## config.mk

```make
export PLATFORM = asap7
export DESIGN_NAME = deserializer
export DESIGN_NICKNAME = d
export VERILOG_FILES = /design/src/rtl/deserializer_pkg.sv /design/src/rtl/deserializer.sv
export SDC_FILE = /design/constraint.sdc
export NUM_CORES = 1
export LEC_CHECK = 0
export ABC_AREA = 1
export BUFFER_PORTS_ARGS = -buffer_cell BUFx3_ASAP7_75t_R
export CORE_MARGIN = 1.2
export CORE_UTILIZATION = 54
export CORNER = BC
export CTS_CLUSTER_DIAMETER = 8
export CTS_CLUSTER_SIZE = 24
export DETAILED_ROUTE_END_ITERATION = 8
export PLACE_DENSITY_LB_ADDON = 0.08
export SLEW_MARGIN = 20
export SYNTH_ARGS = -nofsm -noshare
export SYNTH_HDL_FRONTEND = slang
export SYNTH_SLANG_ARGS = --single-unit
```

## constraint.sdc

```tcl
# times in ps, capacitances in fF
create_clock -name clk_i -period 190 [get_ports clk_i]
set_input_delay 28.5 -clock clk_i [delete_from_list [all_inputs] [get_ports clk_i]]
set_output_delay 28.5 -clock clk_i [all_outputs]
set_load 1 [all_outputs]
```

## src/rtl/deserializer_pkg.sv

```systemverilog
// Shared word/bit-count types for the serial link (serializer, deserializer, benches).
package deser_pkg;

  localparam int unsigned DATA_W = 16;
  localparam int unsigned MOD_W  = $clog2(DATA_W);

  typedef logic [DATA_W-1:0] word_t;
  typedef logic [MOD_W-1:0]  mod_t;

endpackage

```

## src/rtl/deserializer.sv

```systemverilog
// MSB-first serial-to-parallel converter with early word termination.
// A word completes on the DATA_W-th valid bit or on a valid bit flagged last;
// the word and its bit count are presented one cycle later with a 1-cycle pulse.
module deserializer
  import deser_pkg::*;
(
  input  logic              clk_i,
  input  logic              srst_i,
  input  logic              ser_data_i,
  input  logic              ser_data_val_i,
  input  logic              ser_last_i,
  output logic [DATA_W-1:0] deser_data_o,
  output logic [MOD_W-1:0]  deser_mod_o,
  output logic              deser_data_val_o,
  output logic              busy_o
);

  localparam mod_t LAST_IDX = mod_t'(DATA_W - 1);

  word_t sh;
  mod_t  bit_cnt;

  mod_t  pos_c;
  mod_t  cnt_inc_c;
  word_t sh_ins_c;
  word_t keep_mask_c;
  logic  done_c;

  // Insert the incoming bit, detect word completion, and mask unfilled low bits.
  always_comb begin
    pos_c          = LAST_IDX - bit_cnt;
    cnt_inc_c      = bit_cnt + mod_t'(1);
    sh_ins_c       = sh;
    sh_ins_c[pos_c] = ser_data_i;
    keep_mask_c    = {DATA_W{1'b1}} << pos_c;
    done_c         = ser_data_val_i && (ser_last_i || (bit_cnt == LAST_IDX));
  end

  // Shift register, bit counter and registered word outputs; reset wins over completion.
  always_ff @(posedge clk_i) begin
    if (!srst_i) begin
      sh               <= '0;
      bit_cnt          <= '0;
      deser_data_o     <= '0;
      deser_mod_o      <= '0;
      deser_data_val_o <= 1'b0;
      busy_o           <= 1'b0;
    end else begin
      deser_data_val_o <= 1'b0;
      if (ser_data_val_i) begin
        if (done_c) begin
          // Bit count wraps to 0 for a full word, which is the intended encoding.
          deser_data_o     <= sh_ins_c & keep_mask_c;
          deser_mod_o      <= cnt_inc_c;
          deser_data_val_o <= 1'b1;
          sh               <= '0;
          bit_cnt          <= '0;
          busy_o           <= 1'b0;
        end else begin
          sh      <= sh_ins_c;
          bit_cnt <= cnt_inc_c;
          busy_o  <= 1'b1;
        end
      end
    end
  end

endmodule

```

==> run metrics <==
Mean Syn Cell Area=between 0.1 and 0.15 sq um; Worst EP required=approximately 220 ps; Hold Crit Start=srst_i; Critical Path AT=around 210 ps; Clock Skew=about 3.6 ps; Comb pwr share=10.3%; Synth top area share=between 30% and 40%; Post-Route Utilization=a little under two thirds; leading area contributor after synthesis=DFFHQNx1; critical path class=register to register; P_leak=27.2 nW; worst hold path depth=3; hpwl dp=around 480 um; CP Launch Type=register; Core ar.=between 60 and 70 sq um; minimum clock period after layout=179 ps; Internal Dissipation=about 0.53 mW; Clock Power Share=a little over two fifths; status=finished clean; Fin Hold WS=2.63 ps; largest net degree at the start of global routing=23; Hold EP=deser_data_o[3]$_SDFFE_PN0P_; Fillers=404; Yosys reg bits=41; H-tree lvl count=2; Layout Nets=352; gr ovfl total=0; Routed Wire Length=around 620 um; Worst setup EP type=register; CTS-repair resized insts=0; routed len/inst=about 1.5 um; Layout area overhead=14.5%; Design Power=roughly 0.7 mW; first-pass GRT wire length=1.04 mm; cell count after synthesis=~310; Synth Warn #=1; DRC=0; First-pass DRT Iterations=2; DIE HEIGHT=around 11 um; Clock Path Buffers=2; FMAX=approximately 5600 MHz; delay-heaviest family, CP=buffers and inverters; DR iter-0 viols=14; via count=2378; I/O pin cnt=27; Clock Pin Slew Worst Setup and Hold Paths=28 ps; Clock Sink Count=41; cts hold-fix bufs=0; fraction of layout cells with a size suffix above 1=between 10% and 20%; M4 routed WL=~40 um; TritonCTS Buffers=5; RR Endpoint=sh[13]$_SDFFE_PN0P_; WP buf/inv=2; Worst-Skew Late Latency=roughly 40 ps; syn_nets=about 320; r2r setup slk=~11 ps; Root Driver=BUFx2; die width=about 11 um; # diodes=0; setup bufs post-CTS=0; count of pins over their slew limit=0; worst stage delay on the critical path=between 40 and 50 ps; Post-Place Worst Slack=12.1 ps; Antenna Nets Post-Route=0; vias in the first global route=approximately 2200; cell row count=30; sequential share of the synthesized area=between 30% and 40%; NetSw=about 0.17 mW; maximum VDD drop=~0.0054 V; Reg2Reg Depth=7; Worst Tran Pin Value=around 76 ps; port buffer count=26; Synth cell types=20; Sequential Power Share=a little under half; die area=114 sq um; final worst-path cycle share=94.1%; maxcap violations=0; relative slew slack=approximately 76%; Hold Vio Cnt, Final=0; CP Max Fanout=17; CTS tree=built; cell with the largest stage delay on the worst path=DFFHQNx1; reg2reg start=bit_cnt[0]$_SDFFE_PN0P_; Post-Syn Area=36.9 sq um; setup ws final=between 10 and 15 ps; Routed M3 length=between 200 and 300 um; DP Area=between 40 and 50 sq um; cell area after layout=42.3 sq um; setup violators final=0; power per cell area=about 16000 nW/um^2; RSZ-0062 raised after global routing=false; top post-synthesis cells by area=DFFHQNx1 (32%), NAND2x1 (27%), AOI21x1 (11%); number of vias per cell=roughly 5.8; Initial Util=approximately 56%; Tot GR Track Use=under 10%; Hold Path Class=input pin to register; GP Congestion=0.546; M2 WL=~270 um; Switching Share=about a quarter; crit-path cells=NOR2x1 -> AOI21x1 -> BUFx3 -> NAND2x1 -> INVx2 -> NAND2x1 -> AOI21x1
layout make-up:
type | instances | area [sq um] | area share [%]
timing repair buffer | 41 | 3.70 | 8.76
tap | 60 | 1.75 | 4.14
sequential | 41 | 12.0 | 28.3
clock buffer | 8 | 1.27 | 3.00
multi-input combinational | 211 | 21.5 | 50.9
inverter | 47 | 2.07 | 4.89
registers in the layout (all words and copies together) (netlist names):
name and count:
deser_data_o 16, sh 15, bit_cnt 4, deser_mod_o 4, busy_o 1, deser_data_val_o 1
routing by layer:
layer	share of wire, %	up-vias	GRT usage (%)
M5	2.3	0	1.67
M1	-	1024	-
M7	0	-	0
M2	44	1261	16.8
M4	6.6	14	2.12
M6	0	0	0
M3	47	79	14.0
worst max-delay path by stage:
stage | start | end | cells after the start
6_report | bit_cnt[0]$_SDFFE_PN0P_ | sh[13]$_SDFFE_PN0P_ | 7
5_1_grt | bit_cnt[3]$_SDFFE_PN0P_ | sh[7]$_SDFFE_PN0P_ | 7
4_1_cts | bit_cnt[0]$_SDFFE_PN0P_ | sh[12]$_SDFFE_PN0P_ | 7
3_5_place_dp | bit_cnt[0]$_SDFFE_PN0P_ | bit_cnt[0]$_SDFFE_PN0P_ | 6
3_3_place_gp | bit_cnt[2]$_SDFFE_PN0P_ | sh[6]$_SDFFE_PN0P_ | 7
2_1_floorplan | bit_cnt[3]$_SDFFE_PN0P_ | bit_cnt[3]$_SDFFE_PN0P_ | 7
worst reg2reg max path, delay by kind of cell (launching register included):
| kind | cells | stage delay, ps |
|---|---|---|
| DFF | 1 | 47 |
| AOI/OAI and AO/OA | 2 | 27 |
| and+or+nand+nor | 3 | 42 |
| buffers and inverters | 2 | 54 |
power groups by stage:
stage               combinational, mW  sequential, mW  clock, mW
floorplan                      0.0591           0.342          0
global placement               0.0719           0.343          0
detailed placement             0.0719           0.343          0
CTS                            0.0721           0.330      0.297
global route                   0.0751           0.330      0.305
finish                         0.0716           0.330      0.295
cell families (layout without fill, tap and decap cells):
group                  after synthesis  after routing  share of synthesized area [%]
buffers and inverters               62             96                           9.31
AND/OR/NAND/NOR                    150            150                           39.2
flip-flops                          41             41                           32.4
XOR/XNOR                             1              1                          0.434
AO/OA/AOI/OAI                       60             60                           18.7
Yosys cell counts (all sizes together):
cell    instances
OAI21          19
NOR2           17
INV            47
NOR3            2
OR4             1
DFFHQN         41
XOR2            1
BUF            15
OR2             1
AOI21          36
NAND3          14
AO21            1
OA21            4
NAND2         112
AND3            1
AND2            2
through the flow:
stage,std cells,setup TNS [ps]
2_1_floorplan,314,-89.7
3_3_place_gp,400,0
3_5_place_dp,400,0
4_1_cts,408,0
5_1_grt,408,0
6_report,408,0
placed cells by master, fill, tap and decap left out, drive strengths merged:
cell	netlist	routed
AND3	1	1
AO21	1	1
INV	47	47
BUF	15	49
OR2	1	1
NAND2	112	112
OR4	1	1
NAND3	14	14
AND2	2	2
DFFHQN	41	41
AOI21	36	36
NOR2	17	17
OA21	4	4
XOR2	1	1
OAI21	19	19
NOR3	2	2
Power figures use the tool's default switching activity.
